[src/rtl/udi_spect_acc_ctl.sv]
// rtl/udi_spect_acc_ctl.sv - I/Q squaring sequencer: windowed power average with threshold detect
module udi_spect_acc_ctl #(
  parameter int MULT_LAT = 3,
  parameter int ACC_W    = 44,
  parameter int WIN_MAX  = 10
) (
  input  logic        gclk,
  input  logic        greset,
  input  logic        cfg_wr,
  input  logic [3:0]  cfg_win_log2,
  input  logic [31:0] cfg_thr,
  input  logic        start,
  input  logic        abort,
  input  logic        smp_valid,
  output logic        smp_ready,
  input  logic [15:0] smp_i,
  input  logic [15:0] smp_q,
  output logic [15:0] mul_a_i,
  output logic [15:0] mul_a_q,
  input  logic [31:0] mul_p_i,
  input  logic [31:0] mul_p_q,
  output logic        busy,
  output logic        res_valid,
  output logic [31:0] res_power,
  output logic        res_det
);

  typedef enum logic [1:0] {S_IDLE, S_RUN, S_DRAIN, S_DONE} state_t;

  state_t               state, state_nx;
  logic [3:0]           k_reg;
  logic [31:0]          thr_reg;
  logic [WIN_MAX:0]     count;
  logic [WIN_MAX:0]     win_last;
  logic [MULT_LAT:0]    tag;
  logic [ACC_W-1:0]     acc;
  logic [ACC_W-1:0]     acc_shr;
  logic [32:0]          psum;
  logic [31:0]          power_sat;
  logic [3:0]           k_clamp;
  logic                 accept;
  logic                 last_smp;
  logic                 idle_cmd;

  assign smp_ready = (state == S_RUN);
  assign busy      = (state != S_IDLE);
  assign accept    = smp_ready & smp_valid;
  assign win_last  = ((WIN_MAX+1)'(1) << k_reg) - (WIN_MAX+1)'(1);
  assign last_smp  = accept & (count == win_last);
  assign idle_cmd  = (state == S_IDLE) & ~abort;
  assign k_clamp   = (cfg_win_log2 > 4'(WIN_MAX)) ? 4'(WIN_MAX) : cfg_win_log2;
  assign psum      = {1'b0, mul_p_i} + {1'b0, mul_p_q};
  assign acc_shr   = acc >> k_reg;
  // Average cannot exceed 32 bits for legal K, but saturate rather than wrap anyway
  assign power_sat = (|acc_shr[ACC_W-1:32]) ? 32'hFFFF_FFFF : acc_shr[31:0];

  always_comb begin
    state_nx = state;
    case (state)
      S_IDLE:  if (!abort && start) state_nx = S_RUN;
      S_RUN:   if (abort) state_nx = S_IDLE;
               else if (last_smp) state_nx = S_DRAIN;
      S_DRAIN: if (abort) state_nx = S_IDLE;
               else if (tag == '0) state_nx = S_DONE;
      S_DONE:  state_nx = S_IDLE;
      default: state_nx = S_IDLE;
    endcase
  end

  always_ff @(posedge gclk) begin
    if (greset) begin
      state     <= S_IDLE;
      k_reg     <= '0;
      thr_reg   <= '0;
      count     <= '0;
      tag       <= '0;
      acc       <= '0;
      mul_a_i   <= '0;
      mul_a_q   <= '0;
      res_valid <= 1'b0;
      res_power <= '0;
      res_det   <= 1'b0;
    end else begin
      state     <= state_nx;
      res_valid <= 1'b0;
      if (idle_cmd && cfg_wr) begin
        k_reg   <= k_clamp;
        thr_reg <= cfg_thr;
      end
      if (idle_cmd && start) begin
        acc   <= '0;
        count <= '0;
        tag   <= '0;
      end
      if (accept) begin
        mul_a_i <= smp_i;
        mul_a_q <= smp_q;
        count   <= count + (WIN_MAX+1)'(1);
      end
      // Tag output marks which squarer results belong to accepted samples
      if (state == S_RUN || state == S_DRAIN) begin
        if (abort) begin
          tag <= '0;
        end else begin
          tag <= {tag[MULT_LAT-1:0], accept};
          if (tag[MULT_LAT]) acc <= acc + ACC_W'(psum);
        end
      end
      if (state == S_DONE && !abort) begin
        res_power <= power_sat;
        res_det   <= (power_sat > thr_reg);
        res_valid <= 1'b1;
      end
    end
  end

endmodule
[config.mk]
export PLATFORM = asap7
export DESIGN_NAME = udi_spect_acc_ctl
export DESIGN_NICKNAME = d
export VERILOG_FILES = /design/src/rtl/udi_spect_acc_ctl.sv
export SDC_FILE = /design/constraint.sdc
export NUM_CORES = 1
export LEC_CHECK = 0
export BUFFER_PORTS_ARGS = -buffer_cell BUFx2_ASAP7_75t_R
export CAP_MARGIN = 30
export CORE_MARGIN = 1
export CORE_UTILIZATION = 54
export CORNER = TC
export CTS_CLUSTER_SIZE = 12
export DETAILED_ROUTE_END_ITERATION = 8
export PLACE_DENSITY = 0.91
export REMOVE_ABC_BUFFERS = 1
export SYNTH_ARGS = -nofsm -noshare
export SYNTH_HDL_FRONTEND = slang
export SYNTH_SLANG_ARGS = --single-unit
[constraint.sdc]
# times in ps, capacitances in fF
create_clock -name gclk -period 560 [get_ports gclk]
set_input_delay 28 -clock gclk [delete_from_list [all_inputs] [get_ports gclk]]
set_output_delay 28 -clock gclk [all_outputs]
set_load 0.5 [all_outputs]
# Yosys cells after proc, flatten, opt, wreduce, memory -nomap -nowiden
# Index checks and enable logic that the tools add are counted.
# totals
in_bits	138
regBits	163
# op_classes
n_bitwise	4
n_shift	2
n_reduce_logical	13
muxes	18
n_eq_ne	7
n_lt_le_gt_ge	2
add_sub_neg	4
# op_table
op	count
$mux 44	4
$add 44x33->44	1
$shr 44x4->44	1
$add 32x32->33	1
$gt 32x32->1	1
$mux 32	1
$mux 11	2
$mux 4	4
$reduce_or 12->1	1
$add 11x1->11 const B	1
$eq 11x11->1	1
$shl 1x4->11 const A	1
$sub 11x2->11 const B	1
$mux 2	5
$pmux 2 s4	1
$reduce_bool 2->1	3
$eq 2x2->1 const B	2
$gt 4x4->1 const B	1
$logic_and 1x1->1	4
$logic_not 4->1	1
$and 1x1->1	3
$ne 3x2->1 const B	1
$ne 3x3->1 const B	1
$reduce_and 3->1	1
7 further kinds	7

# Longest topological paths before layout
# Gate-level depths: netlist (run 1).
# logic_depth
word_depth	7
depth_mapped	18
mapped_depth_nobuf	17

# Least setup slack after synthesis (run 1)
# No wires, ideal clock.
# synth_path
kind	register to register
startpoint	register acc[2]
endpoint	register acc[37]
period_less_slack_ps	595.8
arrival_ps	574.8
path_buffers	1
path_stages_with_launch	17
required_time_ps	539.0
setup_slack_ps	-35.8
cell_sequence	DFFHQNx1 > INVx1 > FAx1 > FAx1 > INVx1 > MAJx2 > MAJx2 > OA21x2 > OR3x1 > AO21x1 > AOI21x1 > OA31x2 > AOI21x1 > OR4x1 > BUFx2 > OR5x1 > OAI21x1
# synth_via
elab_chain_len	4
# synth_rtl
element	line	rtl
from (decl)	36	logic [ACC_W-1:0] acc;
from (signal assigned)	106	if (tag[MULT_LAT]) acc <= acc + ACC_W'(psum);
$add 44x33->44	106	
$mux 44	106	
$mux 44	102	if (abort) begin
$mux 44	101	if (state == S_RUN || state == S_DRAIN) begin
# No other way between the ends.
# A chain may end at the register's enable or synchronous reset.

# Final worst setup path (run 1)
# layout_path
startpoint	register k_reg[1]
endpoint	register res_det
# layout_via
elab_chain_len	4
# layout_rtl
element	line	rtl
from (decl)	31	logic [3:0] k_reg;
from (signal assigned)	87	k_reg <= k_clamp;
$shr 44x4->44 (*)	53	assign acc_shr = acc >> k_reg;
$reduce_or 12->1	55	assign power_sat = (|acc_shr[ACC_W-1:32]) ? 32'hFFFF_FFFF : acc_shr[31:0];
$mux 32 (*)	55	
$gt 32x32->1 (*)	111	res_det <= (power_sat > thr_reg);
to (signal assigned)	111	
to (decl)	25	output logic res_det
# Mark *: on every way between the ends. The rest lies on a longest branch, timed or not.

==> results of run 1 <==
## per-layer routing
layer,part of all wire,track usage,vias up,routed length (um)
M1,-,-,6339,-
M2,0.32,0.272,8877,1540
M3,0.51,0.275,1266,2420
M4,0.13,0.0386,190,630
M5,0.037,0.0307,4,176
M6,0.00021,0,0,1
M7,0,0,-,0
## worst paths after layout
path	start	end	cells after the start
worst max-delay path	k_reg[1]	res_det	13
worst max register to register	k_reg[1]	res_det	13
worst min-delay path	smp_q[1]	mul_a_q[1]	4
worst min register to register	res_power[22]	res_power[22]	2
## power by group through the flow
stage | logic, mW | clock network (mW) | registers, mW
after global placement | 0.394 | 0 | 0.380
after global routing | 0.447 | 0.330 | 0.368
after detailed placement | 0.400 | 0 | 0.380
after CTS | 0.421 | 0.319 | 0.368
final | 0.431 | 0.318 | 0.368
after floorplan | 0.326 | 0 | 0.387
## worst max-delay path, stage by stage, from the launching register on
cell,delay (ps)
DFFHQNx3,78
BUFx10,37
OA211x2,42
AO21x1,33
OR3x1,41
OR5x1,63
BUFx6f,30
AO21x1,32
XOR2x2,39
AND3x1,29
INVx1,10
OR5x1,40
OR4x1,43
AO31x2,21
## area by class of cell
class | instances | area, um^2
multi-input combinational | 1184 | 133
fill | 1749 | 127
sequential | 163 | 47.6
clock inverter | 12 | 2.14
clock buffer | 20 | 4.04
tap | 140 | 4.08
inverter | 166 | 7.32
timing repair buffer | 434 | 33.5
## what timing repair did
item | CTS | global route
setup endpoints to repair | 14 | 10
resized for setup | 0 | 4
hold buffers | 151 | 5
endpoints found under the hold margin | 73 | 5
setup buffers | 6 | 16
pin swaps | 3 | 19
## cells in the mapped netlist (17+ instances only)
cell	number
OAI22x1	17
XOR2x2	60
OAI21x1	20
OA21x2	109
OR2x2	81
INVx1	165
DFFHQNx1	163
AO22x1	29
AO21x1	78
OR3x1	86
NOR2x1	39
XNOR2x2	20
AND2x2	61
OR4x1	21
AOI21x1	22
FAx1	33
MAJx2	38
NAND2x1	160
AND3x1	32
AO221x1	23
OA211x2	154
BUFx2	100
## logic make-up after synthesis
family,count (synthesis),share of synthesized area
and+or+nand+nor,518,0.240
xor gates and xnor gates,80,0.0653
buffers and inverters,274,0.0796
adders and majority gates,71,0.0597
DFF,163,0.242
AOI/OAI and AO/OA,515,0.313
==> reports/qor.yml, run 1 <==
outcome:
  status: "complete, no violations"
power:
  p_clk_frac: 0.284
  p_switching_mw: 0.369
  netSwitchingFraction: 0.331
  finalPower_mw: 1.12
  p_seq_frac: 0.330
  power_frac_comb: 0.386
  internal-power_mw: 0.747
  vdd_drop_max_mv: 1.81
  power_density_mw_per_mm2: 4820
  p_leak_nw: 218
timing:
  relSlewSlack: 0.362
  tightest_slew_ps: 204
  period_share: 0.991
  finalHoldViolations: 0
  fin_skew_ps: 7.08
  tns_ps: 0
  rsz0062_at_grt: "true"
  fmax_mhz: 1800
  hold_slack_ps: 3.31
  slew_viol_final: 0
  setup_viol: 0
  period_needed_ps: 555
  setup_ws_ps: 4.81
finish:
  layout_common_cells: "BUFx2, INVx1, DFFHQNx1"
  design_area_um2: 232
  diodes: 0
  layout_commonest_cell: "BUFx2"
  nNetsFinal: 2137
  drive_above_1_share: 0.520
  fin_cells: 2119
  post-route-util: 0.645
  area_growth_pct: 18.1
  largest_reg_flops: 44
hold_path:
  hold_path.class: "in -> reg"
critical_path:
  arrival_ps: 638
  path_class: "reg -> reg"
  startpoint_type: "flop"
  cp.required_ps: 643
  end_kind: "flop"
  ff2ff_setup_slack_ps: 5
  path_max_fanout: 29
routing:
  num_vias: 16700
  final_antenna_net_count: 0
  viasPerCell: 7.87
  avgRoutedWirePerCell_um: 2.25
  drtIter0Drc: 522
  drc: 0
  drt-pass1-iter-count: 4
  drt_wl_total_mm: 4.77
place:
  gp_congestion: 0.628
  portBuffers: 205
  place_hpwl_mm: 3.50
  pre_cts_slack_ps: -39.0
  placed_area_um2: 212
  dp_cells: 1909
clocking:
  cts_root_buf: "BUFx4"
  htree_levels: 4
  cts_made_buffers: 17
  insertion_delay_ps: 89
  cts.sinks: 163
  ctsLongestPathBuffers: 2
  clkTransAtPathRegs_ps: 22
  cts_tree: "built"
floorplanning:
  die_x_um: 21.1
  row_count: 70
  die_y_um: 21.1
  boundaryPins: 206
  dieArea_um2: 444
  coreArea_um2: 359
  initial_core_util: 0.547
logic_synthesis:
  synth_seq_cells: 163
  ys_warn_count: 1
  yosysTopAreaCell: "DFFHQNx1"
  async_reset_ff_frac: 0
  ys.flop_type: "DFFHQNx1"
  synth_area_leaders: "DFFHQNx1, OA211x2, NAND2x1, OA21x2, XOR2x2"
  synth_cell_types: 43
  synthCells: 1621
  synth_top_area_frac: 0.242
  syn_avg_cell_area_um2: 0.121
  seq_area_frac_synth: 0.242
  synth_area_um2: 196
global_routing:
  grt_pass1_wl_mm: 7.38
  grt_max_degree: 89
  grt_pass1_vias: 15500
  globalRoute.totalOverflow: 0
  grt_usage: 0.127
flow_run:
  drv_cap: 0
Note: power is estimated with default switching activity, not from simulation.
==> inputs of run 2 (changes only) <==
--- a/config.mk
+++ b/config.mk
@@ -5,14 +5,15 @@
 export SDC_FILE = /design/constraint.sdc
 export NUM_CORES = 1
 export LEC_CHECK = 0
+export ABC_AREA = 1
 export BUFFER_PORTS_ARGS = -buffer_cell BUFx2_ASAP7_75t_R
 export CAP_MARGIN = 30
 export CORE_MARGIN = 1
-export CORE_UTILIZATION = 54
+export CORE_UTILIZATION = 50
 export CORNER = TC
 export CTS_CLUSTER_SIZE = 12
 export DETAILED_ROUTE_END_ITERATION = 8
-export PLACE_DENSITY = 0.91
+export PLACE_DENSITY = 0.83
 export REMOVE_ABC_BUFFERS = 1
 export SYNTH_ARGS = -nofsm -noshare
 export SYNTH_HDL_FRONTEND = slang
==> constraint.sdc (replaced) <==
# times in ps, capacitances in fF
create_clock -name gclk -period 590 [get_ports gclk]
set_input_delay 29.5 -clock gclk [delete_from_list [all_inputs] [get_ports gclk]]
set_output_delay 29.5 -clock gclk [all_outputs]
set_load 0.5 [all_outputs]
==> reports/qor.yml, run 2 <==
outcome:
  status: "complete, no violations"
critical_path:
  path_class: "reg -> reg"
  end_kind: "flop"
  r2r-end: "res_det"
  path_cells: "BUFx3 -> BUFx3 -> NAND2x1 -> OAI21x1 -> NAND2x1 -> AO21x1 -> AND2x2 -> NOR2x1 -> AOI21x1 -> NAND2x1 -> XOR2x2 -> NOR2x1 -> INVx1 -> NOR2x1 -> NAND2x1 -> NOR2x1 -> AOI21x1 -> OAI21x1 -> AOI21x1"
  cp-startpoint: "k_reg[0]"
  cp.required_ps: 657  # +14 ps
  cpMaxStageDelayCell: "DFFHQNx3"
  ff2ff_setup_slack_ps: 26  # +21 ps
  path_max_fanout: 51  # +76%
  r2r_cells: 19  # +6
  startpoint_type: "flop"
  reg2reg_from: "k_reg[0]"
  arrival_ps: 631  # -7 ps
  critPathCapture: "res_det"
  slowest_delay_ps: 79  # about the same
routing:
  final_antenna_net_count: 0  # unchanged
  drtIter0Drc: 391  # -25%
  avgRoutedWirePerCell_um: 2.09  # -6.9%
  wl_m2_mm: 1.79  # +16%
  drt-pass1-iter-count: 4  # unchanged
  num_vias: 17500  # +4.9%
  wl_m3_mm: 2.54  # +4.9%
  drc: 0  # unchanged
  routed.top_layer: "M5"
  wl_m4_um: 546  # -13%
  drt_wl_total_mm: 5.03  # +5.5%
  viasPerCell: 7.28  # -7.5%
power:
  p_switching_mw: 0.367  # -0.55%
  internal-power_mw: 0.671  # -10%
  power_frac_comb: 0.355  # -0.031
  vdd_drop_max_mv: 3.16  # +74%
  p_clk_frac: 0.308  # +0.024
  finalPower_mw: 1.04  # -7.0%
  p_seq_frac: 0.338  # +0.008
  power_density_mw_per_mm2: 4220  # -12%
  p_leak_nw: 239  # +9.5%
  netSwitchingFraction: 0.354  # +0.0230
logic_synthesis:
  synth_fa_ha_area_frac: 0.0336  # -0.0261
  synth_compound_area_frac: 0.338  # +0.0247
  async_reset_ff_frac: 0  # unchanged
  synth_seq_cells: 163  # unchanged
  seq_area_frac_synth: 0.224  # -0.0179
  synthXorXnorAreaFrac: 0.0409  # -0.0244
  synth_area_leaders: "DFFHQNx1, OA21x2, NAND2x1, AOI21x1, AO21x1"
  synthSimpleGateAreaFrac: 0.272  # +0.0320
  synthCells: 1896  # +17%
  yosysTopAreaCell: "DFFHQNx1"
  synth_area_um2: 212  # +8.0%
  ys_top_cells_by_count: "NAND2x1, INVx1, OA21x2"
  synth_cell_types: 40  # -7.0%
  synth_top_area_frac: 0.224  # -0.0179
  syn_avg_cell_area_um2: 0.112  # -7.7%
  synth_most_common_cell: "NAND2x1"
  ys_warn_count: 1  # unchanged
  ys.flop_type: "DFFHQNx1"
  synth_comb_area_leader: "compound AO/OA/AOI/OAI gates"
global_routing:
  grt_pass1_vias: 16600  # +7.1%
  grt_pass1_wl_mm: 8.01  # +8.5%
  grt_usage: 0.119  # -0.00819
  globalRoute.totalOverflow: 0  # unchanged
  grt_max_degree: 59  # -34%
place:
  gp_congestion: 0.601  # -4.4%
  place_hpwl_mm: 3.81  # +8.9%
  dp_cells: 2175  # +14%
  portBuffers: 205  # unchanged
  pre_cts_slack_ps: 10.1  # +49.1 ps
timing:
  tightest_slew_ps: 271  # +66.7 ps
  relSlewSlack: 0.153  # -0.208
  period_share: 0.956  # -0.0358
  period_needed_ps: 564  # +8.64 ps
  setup_ws_ps: 26.2  # +21.4 ps
  setup_viol: 0  # unchanged
  fmax_mhz: 1770  # -1.5%
  rsz0062_at_grt: "false"
  finalHoldViolations: 0  # unchanged
  tns_ps: 0  # unchanged
  slew_viol_final: 0  # unchanged
  fin_skew_ps: 8.68  # +1.60 ps
floorplanning:
  row_count: 75  # +7.1%
  die_y_um: 22.6  # +7.2%
  die_x_um: 22.6  # +7.2%
  boundaryPins: 206  # unchanged
  coreArea_um2: 416  # +16%
  dieArea_um2: 510  # +15%
  initial_core_util: 0.510  # -0.0364
finish:
  layout_commonest_cell: "BUFx2"
  layout_common_cells: "BUFx2, NAND2x1, INVx1"
  nNetsFinal: 2410  # +13%
  multi_input_area_um2: 145  # +9.0%
  area_growth_pct: 16.1
  seq_area_um2: 47.6  # about the same
  largest_reg_flops: 44  # unchanged
  diodes: 0  # unchanged
  fin_cells: 2402  # +13%
  fillers: 2089  # +19%
  post-route-util: 0.592  # -0.0532
  drive_above_1_share: 0.407  # -0.113
clocking:
  cts.sinks: 163  # unchanged
  cts_made_buffers: 17  # unchanged
  ctsLongestPathBuffers: 2  # unchanged
  cts_root_buf: "BUFx4"
  cts_tree: "built"
  htree_levels: 4  # unchanged
  insertion_delay_ps: 91  # +2 ps
  clkTransAtPathRegs_ps: 22  # about the same
hold_path:
  hold_path.class: "in -> reg"
flow_run:
  drv_cap: 0  # unchanged
run 2: cell count changes after synthesis, sizes merged, moves of 72 or more:
cell / change
NOR2: +112
OR2: -72
AOI21: +112
OA211: -127
OAI21: +79
AO21: +82
INV: +76
NAND2: +99
OA21: +108
run 2: what timing repair did:
action	in CTS	in global routing
hold buffers	189	1
pin swaps	0	1
endpoints found under the hold margin	73	1
setup buffers	3	2
setup endpoints to repair	1	3
resized for setup	0	2
cloned	0	0
run 2: cell type report:
| cell class | instances | share of cell area |
|---|---|---|
| Clock buffer | 21 | 0.0182 |
| Clock inverter | 11 | 0.00842 |
| Inverter | 242 | 0.0440 |
| Multi-Input combinational cell | 1393 | 0.590 |
| Sequential cell | 163 | 0.193 |
| Tap cell | 150 | 0.0178 |
| Timing Repair Buffer | 422 | 0.128 |
run 2: worst min path at each step:
stage               cells past startpoint          end            start  slack (ps)
floorplan                               1      acc[11]           greset          24
global placement                        2   mul_a_i[2]         smp_i[2]          57
detailed placement                      2   mul_a_i[1]         smp_i[1]          57
CTS                                     4  thr_reg[15]      cfg_thr[15]         0.6
global route                            4  thr_reg[26]      cfg_thr[26]           3
finish                                  5     k_reg[1]  cfg_win_log2[1]           7
run 2: metrics by stage:
stage | cell area, um^2 | hold WS, ps
3_5_place_dp | 225 | 56.9
2_1_floorplan | 203 | 24.2
6_report | 246 | 7.21
4_1_cts | 246 | 0.567
3_3_place_gp | 225 | 56.9
5_1_grt | 246 | 2.94
run 2: critical path: cells and delay by family (launching register included):
| family | cells | cell delay (ps) |
|---|---|---|
| buffers and inverters | 3 | 108 |
| flip-flops | 1 | 79 |
| AO/OA/AOI/OAI | 6 | 118 |
| XOR/XNOR | 1 | 40 |
| AND/OR/NAND/NOR | 9 | 186 |
run 2: power groups by stage:
stage | sequential [mW] | combinational [mW] | clock (mW)
detailed placement | 0.363 | 0.340 | 0
global route | 0.351 | 0.384 | 0.331
finish | 0.351 | 0.368 | 0.320
floorplan | 0.372 | 0.276 | 0
CTS | 0.351 | 0.365 | 0.322
global placement | 0.363 | 0.335 | 0
run 2: logic make-up after synthesis:
family | count (synthesis)
AO/OA/AOI/OAI | 676
AND/OR/NAND/NOR | 627
buffers and inverters | 340
flip-flops | 163
XOR/XNOR | 54
adder cells (fa/ha/maj) | 36
run 2: layer usage:
layer | GRT usage | vias to the layer above
M1 | - | 6845
M2 | 0.272 | 9382
M3 | 0.251 | 1113
M4 | 0.0250 | 154
M5 | 0.0291 | 0
M6 | 0 | 0
M7 | 0 | -
